[config.mk]
export PLATFORM = ihp-sg13g2
export DESIGN_NAME = seq_divider
export DESIGN_NICKNAME = d
export VERILOG_FILES = /design/src/rtl/seq_divider.sv
export SDC_FILE = /design/constraint.sdc
export NUM_CORES = 1
export LEC_CHECK = 0
export BUFFER_PORTS_ARGS = -buffer_cell sg13g2_buf_2
export CAP_MARGIN = 10
export CORE_MARGIN = 35
export CORE_UTILIZATION = 25
export CTS_BUF_LIST = sg13g2_buf_8
export DETAILED_ROUTE_END_ITERATION = 10
export PLACE_DENSITY_LB_ADDON = 0.2
export SLEW_MARGIN = 40
export SYNTH_ARGS = -nofsm -noshare
export SYNTH_HDL_FRONTEND = slang
export SYNTH_SLANG_ARGS = --single-unit
[constraint.sdc]
create_clock -name clk -period 3.43 [get_ports clk]
set_input_delay 0.343 -clock clk [delete_from_list [all_inputs] [get_ports clk]]
set_output_delay 0.343 -clock clk [all_outputs]
set_load 0.03 [all_outputs]
[src/rtl/seq_divider.sv]
// seq_divider: iterative restoring divider, 2*WIDTH / WIDTH -> WIDTH quotient
// and remainder, one quotient bit per clock, valid/ready on both sides.
// Optional macro DIV_SIGNED_EN selects two's-complement operands, with one
// extra sign fix-up cycle.
module seq_divider #(
    parameter int unsigned WIDTH = 64
) (
    input  logic                 clk,
    input  logic                 reset,
    input  logic                 in_valid,
    output logic                 in_ready,
    input  logic [2*WIDTH-1:0]   dividend,
    input  logic [WIDTH-1:0]     divisor,
    output logic                 out_valid,
    input  logic                 out_ready,
    output logic [WIDTH-1:0]     quotient,
    output logic [WIDTH-1:0]     remainder,
    output logic                 div_zero,
    output logic                 overflow
);

    localparam int unsigned CW = $clog2(WIDTH + 1);

    typedef enum logic [1:0] {IDLE, BUSY, FIX, DONE} state_t;

    state_t             r_state, w_state_nxt;
    logic [WIDTH-1:0]   r_rem;
    logic [WIDTH-1:0]   r_lo;
    logic [WIDTH-1:0]   r_dvs;
    logic [WIDTH-1:0]   r_q;
    logic [CW-1:0]      r_cnt;
    logic [WIDTH-1:0]   r_quotient;
    logic [WIDTH-1:0]   r_remainder;
    logic               r_div_zero;
    logic               r_overflow;

    logic [2*WIDTH-1:0] w_dvd_mag;
    logic [WIDTH-1:0]   w_dvs_mag;
    logic               w_is_zero;
    logic               w_is_ovf;
    logic [WIDTH:0]     w_shift;
    logic [WIDTH:0]     w_diff;
    logic               w_ge;
    logic [WIDTH-1:0]   w_rem_nxt;
    logic [WIDTH-1:0]   w_q_nxt;
    logic               w_last;
    logic               w_accept;

`ifdef DIV_SIGNED_EN
    logic               r_neg_q;
    logic               r_neg_r;
    logic               w_dvd_neg;
    logic               w_dvs_neg;
    logic [WIDTH-1:0]   w_lim;
    logic               w_fix_ovf;

    // Convert operands to magnitudes; the core always divides unsigned values.
    always_comb begin
        w_dvd_neg = dividend[2*WIDTH-1];
        w_dvs_neg = divisor[WIDTH-1];
        w_dvd_mag = w_dvd_neg ? (~dividend + 1'b1) : dividend;
        w_dvs_mag = w_dvs_neg ? (~divisor + 1'b1) : divisor;
    end

    // Largest representable magnitude: 2^(W-1) for a negative quotient, else 2^(W-1)-1.
    always_comb begin
        w_lim     = {1'b0, {(WIDTH-1){1'b1}}} + {{(WIDTH-1){1'b0}}, r_neg_q};
        w_fix_ovf = (r_q > w_lim);
    end
`else
    // Unsigned build: operands are already magnitudes.
    always_comb begin
        w_dvd_mag = dividend;
        w_dvs_mag = divisor;
    end
`endif

    // Operand screening and one restoring-division step.
    always_comb begin
        w_accept  = in_valid && (r_state == IDLE);
        w_is_zero = (divisor == '0);
        w_is_ovf  = !w_is_zero && (w_dvd_mag[2*WIDTH-1:WIDTH] >= w_dvs_mag);
        w_shift   = {r_rem, r_lo[WIDTH-1]};
        w_diff    = w_shift - {1'b0, r_dvs};
        // Shifted R is below 2*divisor, so the difference fits and bit WIDTH is its sign.
        w_ge      = !w_diff[WIDTH];
        w_rem_nxt = w_ge ? w_diff[WIDTH-1:0] : w_shift[WIDTH-1:0];
        w_q_nxt   = {r_q[WIDTH-2:0], w_ge};
        w_last    = (r_cnt == CW'(WIDTH - 1));
    end

    // Next-state logic.
    always_comb begin
        w_state_nxt = r_state;
        case (r_state)
            IDLE: if (in_valid) w_state_nxt = (w_is_zero || w_is_ovf) ? DONE : BUSY;
`ifdef DIV_SIGNED_EN
            BUSY: if (w_last) w_state_nxt = FIX;
            FIX:  w_state_nxt = DONE;
`else
            BUSY: if (w_last) w_state_nxt = DONE;
            FIX:  w_state_nxt = IDLE;
`endif
            DONE: if (out_ready) w_state_nxt = IDLE;
            default: w_state_nxt = IDLE;
        endcase
    end

    // State, datapath and result registers.
    always_ff @(posedge clk) begin
        if (reset) begin
            r_state     <= IDLE;
            r_rem       <= '0;
            r_lo        <= '0;
            r_dvs       <= '0;
            r_q         <= '0;
            r_cnt       <= '0;
            r_quotient  <= '0;
            r_remainder <= '0;
            r_div_zero  <= 1'b0;
            r_overflow  <= 1'b0;
`ifdef DIV_SIGNED_EN
            r_neg_q     <= 1'b0;
            r_neg_r     <= 1'b0;
`endif
        end else begin
            r_state <= w_state_nxt;
            if (w_accept) begin
                r_dvs <= w_dvs_mag;
                r_rem <= w_dvd_mag[2*WIDTH-1:WIDTH];
                r_lo  <= w_dvd_mag[WIDTH-1:0];
                r_q   <= '0;
                r_cnt <= '0;
`ifdef DIV_SIGNED_EN
                r_neg_q <= w_dvd_neg ^ w_dvs_neg;
                r_neg_r <= w_dvd_neg;
`endif
                if (w_is_zero) begin
                    r_quotient  <= '1;
                    r_remainder <= dividend[WIDTH-1:0];
                    r_div_zero  <= 1'b1;
                    r_overflow  <= 1'b0;
                end else if (w_is_ovf) begin
                    r_quotient  <= '1;
                    r_remainder <= '0;
                    r_div_zero  <= 1'b0;
                    r_overflow  <= 1'b1;
                end else begin
                    r_quotient  <= '0;
                    r_remainder <= '0;
                    r_div_zero  <= 1'b0;
                    r_overflow  <= 1'b0;
                end
            end
            if (r_state == BUSY) begin
                r_rem <= w_rem_nxt;
                r_lo  <= {r_lo[WIDTH-2:0], 1'b0};
                r_q   <= w_q_nxt;
                r_cnt <= r_cnt + 1'b1;
`ifndef DIV_SIGNED_EN
                if (w_last) begin
                    r_quotient  <= w_q_nxt;
                    r_remainder <= w_rem_nxt;
                end
`endif
            end
`ifdef DIV_SIGNED_EN
            if (r_state == FIX) begin
                r_overflow  <= w_fix_ovf;
                r_quotient  <= w_fix_ovf ? '1 : (r_neg_q ? (~r_q + 1'b1) : r_q);
                r_remainder <= w_fix_ovf ? '0 : (r_neg_r ? (~r_rem + 1'b1) : r_rem);
            end
`endif
        end
    end

    assign in_ready  = (r_state == IDLE);
    assign out_valid = (r_state == DONE);
    assign quotient  = r_quotient;
    assign remainder = r_remainder;
    assign div_zero  = r_div_zero;
    assign overflow  = r_overflow;

endmodule
# After elaboration in Yosys (flattened, before gate mapping)
# Cells that the tools add are included.
# totals
reg_bits,394
latch_bits,0
mem_bits_rw,0
rom_bits,0
inputBits,196
out_inout_bits,132
wordCells,57
memories,0
# op_classes
addsub,2
mul,0
div,0
n_lt_le_gt_ge,1
n_eq_ne,7
shift,0
mux,26
bitwise_logic,0
n_reduce_logical,10
# op_table
operator,count
$mux 64,14
$mux 63,2
$sub 65x64->65,1
$ge 64x64->1,1
$logic_not 64->1,1
$mux 7,2
$mux 2,4
$pmux 2 s4,1
$add 7x1->7 const B,1
$eq 7x6->1 const B,1
$eq 2x2->1 const B,2
$ne 2x2->1 const B,2
$mux 1,3
$reduce_and 3->1,1
$eq 2x1->1 const B,1
$logic_and 1x1->1,2
$logic_not 1->1,2
$logic_not 2->1,1
$ne 2x1->1 const B,1
$reduce_bool 2->1,1
$reduce_or 2->1,1
$logic_or 1x1->1,1

# Logic depth before layout (Yosys ltp)
# Gate-level depths: netlist of the first run.
# depth
ltp_word,8
ltp_mapped,21
depth_no_buf,18

# Worst setup path after synthesis of the first run
# OpenSTA, ideal clock, no wires.
# synth_timing
path_type,register to register
from,reg r_dvs[17]
to,reg r_rem[52]
setup_ns,0.122
arrival_time_ns,2.356
t_required_ns,3.308
path_slack_ns,0.951
stages_incl_launch_ff,22
path_buffers,3
period_less_slack_ns,2.479
path_cell_list,dfrbpq_1 > buf_16 > nor2b_2 > or4_2 > buf_8 > nor3_1 > a21oi_1 > a21oi_1 > a21oi_2 > o21ai_1 > buf_4 > a221oi_1 > nor2_1 > o21ai_1 > o21ai_1 > nand2b_1 > a21oi_1 > a21oi_1 > mux2_1 > xnor2_1 > o21ai_1 > nor2b_2
# synth_between
elab_chain_len,3
# synth_rtl
element,line_no,source
"start, declared",29,logic [WIDTH-1:0] r_dvs;
"start signal, assigned",129,r_dvs <= w_dvs_mag;
$sub 65x64->65,84,"w_diff = w_shift - {1'b0, r_dvs};"
$mux 64,87,w_rem_nxt = w_ge ? w_diff[WIDTH-1:0] : w_shift[WIDTH-1:0];
$mux 64,155,if (r_state == BUSY) begin
"end signal, assigned",130,r_rem <= w_dvd_mag[2*WIDTH-1:WIDTH];
"end signal, assigned",156,r_rem <= w_rem_nxt;
"end, declared",27,logic [WIDTH-1:0] r_rem;
# Every way passes these cells.
# A chain may end at the register's enable or synchronous reset.

# Worst setup path in the final report of the first run
# layout_timing
from,reg r_dvs[16]
to,reg r_rem[63]
# Same word-level chain as after synthesis.

==> flow_metrics.tcl, run 1 <==
set metrics [dict create \
    status "complete, no violations" \
    seq_area_sq_um 19300 \
    hold_path_end "r_lo[0]" \
    drv_fanout 0 \
    synth_flop_cell "dfrbpq_1" \
    clock_latency_ns 0.37 \
    drv_cap 0 \
    diodes 0 \
    fin_crit_ns 3.05 \
    wl_metal3_um 59500 \
    hold_viol 0 \
    synthDistinctLibCells 42 \
    io_buffer_count 327 \
    syn_avg_cell_area_sq_um 15.1 \
    ioPinCount 328 \
    skew_ns 0.0334 \
    cts.sinks 394 \
    grt_pass1_vias 22589 \
    metal3_usage_pct 11.5 \
    pwr-share-seq_pct 49.6 \
    setup_viol 0 \
    wl_metal2_um 68000 \
    track_usage_pct 6.80 \
    hold_buffers 0 \
    wl_per_cell_um 35.2 \
    die_x_um 488 \
    htree_levels 3 \
    initial_core_util_pct 25.4 \
    overflow 0 \
    slew_violations 0 \
    cts-root-buf "buf_8" \
    synth-seq-area-share_pct 44.3 \
    n_tap_cell 0 \
    die_y_um 488 \
    power.switching_mw 4.20 \
    synthTopCellsByArea "dfrbpq_1 44%, nand2_1 5.9%, a21oi_1 5.4%" \
    tns_ns 0 \
    fillers 11908 \
    reg2reg_from "r_dvs[16]" \
    layout-drive-gt1-share_pct 12.9 \
    pwr-share-comb_pct 30.9 \
    power.total_mw 14.1 \
    core_area_sq_um 172000 \
    path_class "flop to flop" \
    drtIter0Drc 888 \
    hold_path_depth 3 \
    numCtsBuffers 60 \
    end_kind "flop" \
    worst_slew_pin_slew_ns 0.508 \
    synthTopCellsByCount "394 x dfrbpq_1, 353 x nand2_1, 262 x a21oi_1" \
    metal2_usage_pct 16.2 \
    p_leak_nw 7760 \
    slew-limit-headroom_pct 79.7 \
    grt_pass1_wl_um 182000 \
    syn_area_sq_um 43600 \
    hold_path_class "primary input to flop" \
    fmax_mhz 328 \
    clkPwrFrac_pct 19.5 \
    antenna_found_initial 0 \
    cpPeakStageDelay_ns 0.36 \
    grt.busiest_layer "Metal2" \
    tritoncts "built" \
    synth_top_area_cell "dfrbpq_1" \
    cp_data_arrival_time_ns 3.27 \
    num_rows 109 \
    vias_per_cell 5.89 \
    path_clk_slew_ns 0.04 \
    yosysWarningCount 1 \
    ant_nets 0 \
    crit_required_ns 3.65 \
    worstReg2RegEnd "r_rem[63]" \
    dieArea_sq_um 238000 \
    crit_chain "nor2b_1 -> a21o_1 -> a221oi_1 -> nor3_2 -> nand4_1 -> a21oi_2 -> a21oi_2 -> a221oi_1 -> o21ai_1 -> o21ai_1 -> a22oi_1 -> o21ai_1 -> a21oi_2 -> or3_1 -> a21oi_2 -> xnor2_1 -> o21ai_1 -> nor2b_2" \
    wl_metal4_um 1110 \
    drc 0 \
    intPower_mw 9.91 \
    worstHoldStart "dividend[0]" \
    hpwl_um 106000 \
    switching_share_pct 29.8 \
    p_per_area_nw_per_um2 283 \
    yosys_register_bits 394 \
    rsz0062_at_grt "false" \
    yosysMostFrequentCell "dfrbpq_1" \
    regToRegSetupSlack_ns 0.38 \
    cts_buffer_depth 3 \
    worstPathMaxFanout 7 \
    routabilityCongestion 0.528 \
    synth_top_area_share_pct 44.3 \
    wl_um 129000 \
    ff2ff_path_depth 18 \
    syn_inst 2897 \
    syn2layout_area_growth_pct 14.5 \
    ir_worst_vdd_mv 6.67 \
    slowest_stage "nand4_1" \
    fin_nets 3836 \
    whs_ns 0.162 \
    startpoint_type "flop" \
    via_count 21490 \
    finalCritPeriodShare_pct 89.0 \
    multi_input_area_sq_um 20600 \
    grt_use_metal4_pct 0 \
    grt_max_degree 9 \
    first_pass_iters 4 \
]
==> layout by cell type, fill, tap and decap left out, types with 4 or more instances in the layout <==
master,count
inv_2,6
a21oi_1,262
buf_8,71
nor3_1,49
nor2b_1,174
tiehi,394
nand3b_1,18
nand2_1,353
nor4_1,34
and2_1,78
xnor2_1,105
buf_1,263
inv_1,72
or2_1,13
nand2b_2,5
a221oi_1,147
buf_4,8
a21o_1,22
nand4_1,24
or3_1,4
mux2_1,5
a21oi_2,11
a22oi_1,137
o21ai_1,142
nor2b_2,14
dfrbpq_1,394
nor2_1,199
buf_2,342
xor2_1,46
and3_1,14
nand2b_1,124
nand3_1,101
==> what timing repair did <==
item | in CTS | in global routing
setup buffers | 0 | 2
hold endpoints to repair | 0 | 0
gates resized for setup | 0 | 0
endpoints found under the setup margin | 0 | 1
==> final cells by class <==
class / instances / area share (%)
tie: 394 / 5.72
sequential: 394 / 38.6
inverter: 72 / 0.799
clock inverter: 6 / 0.0726
multi-input combinational: 2101 / 41.1
timing repair buffer: 617 / 10.5
clock buffer: 67 / 3.16
==> state kept, by name, summed over array words and instances (netlist names) <==
| signal | flops |
|---|---|
| div_zero | 1 |
| overflow | 1 |
| quotient | 64 |
| r_cnt | 7 |
| r_dvs | 64 |
| r_lo | 64 |
| r_q | 63 |
| r_rem | 64 |
| r_state | 2 |
| remainder | 64 |
==> metal layers <==
| layer | up-vias | part of all wire (%) |
|---|---|---|
| Metal1 | 11374 | - |
| Metal2 | 9935 | 53 |
| Metal3 | 181 | 46 |
| Metal4 | 0 | 0.87 |
| Metal5 | - | 0 |
==> per-stage QoR <==
| stage | utilization [%] | cell area, sq um | instances | setup WS, ns |
|---|---|---|---|---|
| 6_report | 29.0 | 50000 | 3651 | 0.378 |
| 2_1_floorplan | - | 46500 | 3290 | 0.951 |
| 4_1_cts | 29.0 | 49900 | 3649 | 0.279 |
| 3_3_place_gp | 28.1 | 48300 | 3576 | 0.293 |
| 3_5_place_dp | 28.1 | 48300 | 3576 | 0.297 |
| 5_1_grt | 29.0 | 50000 | 3651 | 0.0542 |
==> power groups by stage <==
stage          combinational (mW)  clock (mW)  sequential (mW)
2_1_floorplan                3.44           0             6.90
3_3_place_gp                 4.40           0             7.07
3_5_place_dp                 4.38           0             7.07
4_1_cts                      4.40        2.81             7.01
5_1_grt                      4.88        2.98             7.04
6_report                     4.36        2.76             7.00
==> cells by family (layout without fill, tap and decap cells) <==
| family | count (synthesis) | after routing | synth area share [%] |
|---|---|---|---|
| DFF | 394 | 394 | 44.3 |
| buffers and inverters | 401 | 762 | 8.62 |
| xor gates and xnor gates | 151 | 151 | 5.03 |
| muxes | 5 | 5 | 0.208 |
| and+or+nand+nor | 1224 | 1224 | 24.2 |
| other | 1 | 394 | 0.0166 |
| AOI/OAI and AO/OA | 721 | 721 | 17.7 |
==> how the worst max path moves through the flow <==
stage	start	end
4_1_cts	r_rem[1]	r_rem[52]
5_1_grt	r_dvs[16]	r_rem[63]
6_report	r_dvs[16]	r_rem[63]
3_5_place_dp	r_dvs[8]	r_rem[52]
3_3_place_gp	r_dvs[8]	r_rem[52]
2_1_floorplan	r_dvs[17]	r_rem[52]
==> worst max-delay path, delay by kind of cell (launching register included) <==
kind | cells | cell delay, ns
AOI/OAI and AO/OA | 12 | 1.57
and+or+nand+nor | 5 | 0.98
DFF | 1 | 0.26
xor gates and xnor gates | 1 | 0.10
No activity file was read; power rests on OpenSTA's default activity.
==> run 2, diff against run 1 <==
- ABC_AREA: default -> 1
==> flow_metrics.tcl, run 2 <==
set metrics [dict create \
    crit_family "simple AND/OR/NAND/NOR gates" \
    synth-xor-area-share_pct 2.23 \
    vias_per_cell 5.50 \
    track_usage_pct 6.58 \
    p_leak_nw 7300 \
    wl_um 120000 \
    n_tap_cell 0 \
    io_buffer_count 327 \
    die_y_um 478 \
    synth-compound-area-share_pct 19.7 \
    layout_commonest_cell "tiehi" \
    diodes 0 \
    path_class "flop to flop" \
    grt_max_degree 9 \
    drv_cap 0 \
    regToRegSetupSlack_ns 0.10 \
    synth_comb_area_leader "simple AND/OR/NAND/NOR gates" \
    slowest_stage "dfrbpq_2" \
    via_count 21381 \
    synthDistinctLibCells 36 \
    drv_fanout 0 \
    syn_avg_cell_area_sq_um 14.3 \
    wl_metal2_um 59800 \
    fin_crit_ns 3.33 \
    hold_path_class "primary input to flop" \
    hpwl_um 100000 \
    pwr-share-seq_pct 51.3 \
    ioPinCount 328 \
    slew_violations 0 \
    intPower_mw 9.57 \
    power.switching_mw 3.59 \
    highest_layer "Metal5" \
    synthMuxAreaShare_pct 0 \
    whs_ns 0.204 \
    yosysMostFrequentCell "nand2_1" \
    hold_viol 0 \
    synth_top_area_share_pct 46.4 \
    dp_cells 3757 \
    drtIter0Drc 847 \
    htree_levels 3 \
    overflow 0 \
    synthTopCellsByCount "396 x nand2_1, 394 x dfrbpq_1, 377 x nor2_1" \
    status "complete, no violations" \
    end_kind "flop" \
    switching_share_pct 27.3 \
    yosysWarningCount 1 \
    yosys_register_bits 394 \
    clock_latency_ns 0.34 \
    drc 0 \
    syn_inst 2917 \
    synthSimpleGateAreaFrac_pct 22.8 \
    cts_buffer_depth 3 \
    ant_nets 0 \
    p_per_area_nw_per_um2 260 \
    rsz0062_at_grt "true" \
    pwr-share-comb_pct 28.3 \
    wl_per_cell_um 30.8 \
    syn2layout_area_growth_pct 21.5 \
    dieArea_sq_um 229000 \
    slew-limit-headroom_pct 77.0 \
    tritoncts "built" \
    layoutNonFillerInstCount 3890 \
    final_cell_mix "394 x tiehi, 391 x dfrbpq_1, 374 x nor2_1" \
    first_pass_iters 4 \
    critPathMostFrequentCell "nand2_2" \
    place_area_sq_um 48000 \
    grt_pass1_wl_um 171000 \
    crit_buf_inv 4 \
    numCtsBuffers 60 \
    initial_core_util_pct 25.2 \
    finalCritPeriodShare_pct 97.0 \
    num_rows 107 \
    core_area_sq_um 165000 \
    fmax_mhz 300 \
    synth-seq-area-share_pct 46.4 \
    path_clk_slew_ns 0.04 \
    worst_slew_pin_slew_ns 0.578 \
    synthTopCellsByArea "dfrbpq_1 46%, nand2_1 6.9%, nor2_1 6.6%" \
    worstPathMaxFanout 8 \
    syn_area_sq_um 41600 \
    cpPeakStageDelay_ns 0.20 \
    routabilityCongestion 0.530 \
    die_x_um 478 \
    crit_required_ns 3.65 \
    startpoint_type "flop" \
    fillers 11384 \
    ir_worst_vdd_mv 12.8 \
    fin_nets 4075 \
    synth_top_area_cell "dfrbpq_1" \
    layout-drive-gt1-share_pct 16.3 \
    fin_util_pct 30.6 \
    skew_ns 0.0163 \
    clkPwrFrac_pct 20.5 \
    grt_pass1_vias 22485 \
    wl_metal4_um 1490 \
    antenna_found_initial 1 \
    cts-root-buf "buf_8" \
    fin_area_sq_um 50600 \
    cts.sinks 394 \
    wl_metal3_um 58700 \
    synth_flop_cell "dfrbpq_1" \
    setup_viol 0 \
    cp_data_arrival_time_ns 3.55 \
]
==> run 2: cell count changes in the layout (fill, tap and decap cells not counted), moves of 72 or more <==
cell	before	now
a221oi_1	147	69
a22oi_1	137	209
inv_1	72	303
nand2_2	1	83
nand2b_1	124	43
nor2_1	199	374
nor2b_1	174	90
o21ai_1	142	229
==> run 2: cells by family (layout without fill, tap and decap cells) <==
| logic type | after synthesis | count (layout) |
|---|---|---|
| AOI/OAI and AO/OA | 806 | 806 |
| xor gates and xnor gates | 64 | 64 |
| buffers and inverters | 485 | 1065 |
| DFF | 394 | 394 |
| other | 1 | 394 |
| and+or+nand+nor | 1167 | 1167 |
==> run 2: metrics by stage <==
step | power (mW) | setup slack [ns] | setup TNS, ns
after floorplan | 9.20 | 0.488 | 0
after global placement | 10.1 | 0.0522 | 0
after detailed placement | 10.1 | 0.00265 | 0
after CTS | 12.8 | 0.00113 | 0
after global routing | 13.9 | -0.268 | -24.41
final | 13.2 | 0.102 | 0
==> run 2: per-layer routing <==
metal / vias to the layer above / GRT usage, %
Metal5: - / 0
Metal2: 9554 / 14.6
Metal1: 11626 / -
Metal3: 199 / 11.9
Metal4: 2 / 0.0539
==> run 2: final timing paths <==
| kind | startpoint | cells after the start | to |
|---|---|---|---|
| worst min-delay path | divisor[39] | 3 | r_dvs[39] |
| worst max-delay path | r_lo[63] | 47 | r_rem[42] |
| worst max register to register | r_lo[63] | 47 | r_rem[42] |
| worst min register to register | r_cnt[5] | 2 | r_cnt[5] |
==> run 2: cell type report <==
| type | instances | area (sq um) | share of cell area, % |
|---|---|---|---|
| inverter | 304 | 1680 | 3.32 |
| timing repair buffer | 688 | 6250 | 12.4 |
| sequential | 394 | 19300 | 38.2 |
| multi-input combinational | 2037 | 18900 | 37.3 |
| clock inverter | 7 | 45.4 | 0.0897 |
| clock buffer | 66 | 1560 | 3.08 |
| tie | 394 | 2860 | 5.65 |
==> run 2: timing repair <==
item / CTS / global route
pin swaps: 2 / 65
hold buffers: 0 / 0
resized for setup: 2 / 92
setup endpoints to repair: 6 / 130
setup buffers: 0 / 62
endpoints found under the hold margin: 0 / 0
==> run 2: power groups by stage <==
stage	registers, mW	clock network, mW	logic (mW)
floorplan	6.81	0	2.39
global placement	6.82	0	3.29
detailed placement	6.82	0	3.27
CTS	6.75	2.76	3.29
global route	6.78	2.95	4.17
finish	6.75	2.69	3.72
==> run 2: worst register-to-register path: cells and delay by family, from the launching register on <==
kind	cells	stage delay, ns
buffers and inverters	4	0.31
AOI/OAI and AO/OA	3	0.29
and+or+nand+nor	40	2.42
DFF	1	0.20
==> run 3, diff against run 2 <==
- PLACE_DENSITY: default -> 0.44
- PLACE_DENSITY_LB_ADDON: 0.2 -> default
==> flow_metrics.tcl, run 3 (synthesized netlist as in run 2, its figures left out) <==
set metrics [dict create \
    io_buffer_count 327 \
    startpoint_type "flop" \
    dieArea_sq_um 229000 \
    slew_violations 0 \
    hold_buffers 0 \
    syn2layout_area_growth_pct 20.6 \
    clkPwrFrac_pct 21.0 \
    fin_nets 4061 \
    first_pass_iters 5 \
    intPower_mw 9.54 \
    hold_viol 0 \
    ioPinCount 328 \
    die_y_um 478 \
    drv_cap 0 \
    crit_required_ns 3.64 \
    antenna_found_initial 1 \
    tritoncts "built" \
    drv_fanout 0 \
    status "complete, no violations" \
    overflow 0 \
    finalCritPeriodShare_pct 95.2 \
    p_per_area_nw_per_um2 262 \
    clock_latency_ns 0.36 \
    initial_core_util_pct 25.2 \
    grt_pass1_wl_um 172000 \
    switching_share_pct 27.5 \
    grt_max_degree 9 \
    drc 0 \
    wl_per_cell_um 31.0 \
    rsz0062_at_grt "true" \
    cts_buffer_depth 3 \
    routabilityCongestion 0.527 \
    critPathMostFrequentCell "nand2_2" \
    pwr-share-seq_pct 51.3 \
    core_area_sq_um 165000 \
    whs_ns 0.192 \
    ir_worst_vdd_mv 7.04 \
    path_clk_slew_ns 0.04 \
    die_x_um 478 \
    diodes 0 \
    power.total_mw 13.2 \
    n_tap_cell 0 \
    wl_um 120000 \
    dp_cells 3755 \
    ant_nets 0 \
    setup_viol 0 \
    drtIter0Drc 828 \
    fmax_mhz 306 \
    worstPathMaxFanout 8 \
    multi_input_area_sq_um 18800 \
    layout_commonest_cell "tiehi" \
    end_kind "flop" \
    hold_path_class "primary input to flop" \
    path_class "flop to flop" \
    layout-drive-gt1-share_pct 15.5 \
    skew_ns 0.0237 \
    fin_util_pct 30.4 \
    fin_crit_ns 3.26 \
    slowest_stage "dfrbpq_1" \
    cp_data_arrival_time_ns 3.48 \
    cpPeakStageDelay_ns 0.21 \
    pwr-share-comb_pct 27.7 \
    vias_per_cell 5.46 \
    grt_pass1_vias 22426 \
    cts.sinks 394 \
    seq_area_sq_um 19300 \
    hpwl_um 100000 \
    final_cell_mix "394 x tiehi, 391 x dfrbpq_1, 379 x nand2_1" \
    worst_slew_pin_slew_ns 0.584 \
    p_leak_nw 7320 \
    numCtsBuffers 60 \
    power.switching_mw 3.62 \
    layoutNonFillerInstCount 3875 \
    num_rows 107 \
    fillers 11363 \
    track_usage_pct 6.61 \
    cts-root-buf "buf_8" \
    htree_levels 3 \
    tns_ns 0 \
    slew-limit-headroom_pct 76.7 \
    via_count 21175 \
]
[run 3: path summary, 6_finish.rpt]
| check | from | endpoint | slack [ns] | depth (start not counted) |
|---|---|---|---|---|
| worst max-delay path | r_dvs[1] | remainder[60] | 0.17 | 45 |
| worst min-delay path | divisor[40] | r_dvs[40] | 0.19 | 3 |
| worst max register to register | r_dvs[1] | remainder[60] | 0.17 | 45 |
| worst min register to register | r_cnt[5] | r_cnt[5] | 0.29 | 2 |
[run 3: critical path: cells and delay by family, from the launching register on]
| family | cells | cell delay, ns |
|---|---|---|
| AO/OA/AOI/OAI | 3 | 0.35 |
| buffers and inverters | 2 | 0.21 |
| flip-flops | 1 | 0.21 |
| AND/OR/NAND/NOR | 40 | 2.37 |
[run 3: through the flow]
| step | cell area (sq um) | worst slack (ns) |
|---|---|---|
| after floorplan | 44500 | 0.488 |
| after global placement | 47900 | 0.0452 |
| after detailed placement | 47900 | 0.0223 |
| after CTS | 49500 | 0.00645 |
| after global routing | 50200 | -0.130 |
| final | 50200 | 0.165 |
[run 3: area by class of cell]
cell class | instances | area share [%]
tie | 394 | 5.69
sequential | 394 | 38.4
clock buffer | 68 | 3.19
inverter | 304 | 3.34
timing repair buffer | 674 | 11.9
multi-input combinational | 2037 | 37.4
clock inverter | 4 | 0.0470
[run 3: power by group through the flow]
| stage | Sequential (mW) | Combinational, mW | Clock (mW) |
|---|---|---|---|
| 6_report | 6.75 | 3.64 | 2.77 |
| 5_1_grt | 6.78 | 4.07 | 3.01 |
| 4_1_cts | 6.75 | 3.33 | 2.83 |
| 3_5_place_dp | 6.82 | 3.31 | 0 |
| 3_3_place_gp | 6.82 | 3.33 | 0 |
| 2_1_floorplan | 6.81 | 2.39 | 0 |
[run 3: repair_timing]
action                                  4_1_cts  5_1_grt
gates resized for setup                       0       60
endpoints found under the setup margin        0      129
setup buffers                                 0       49
[run 3: metal layers]
metal,vias to the layer above,GRT usage (%),wire (um)
Metal4,0,0.0251,1200
Metal2,9424,14.7,60500
Metal5,-,0,0
Metal1,11598,-,-
Metal3,153,11.9,58500
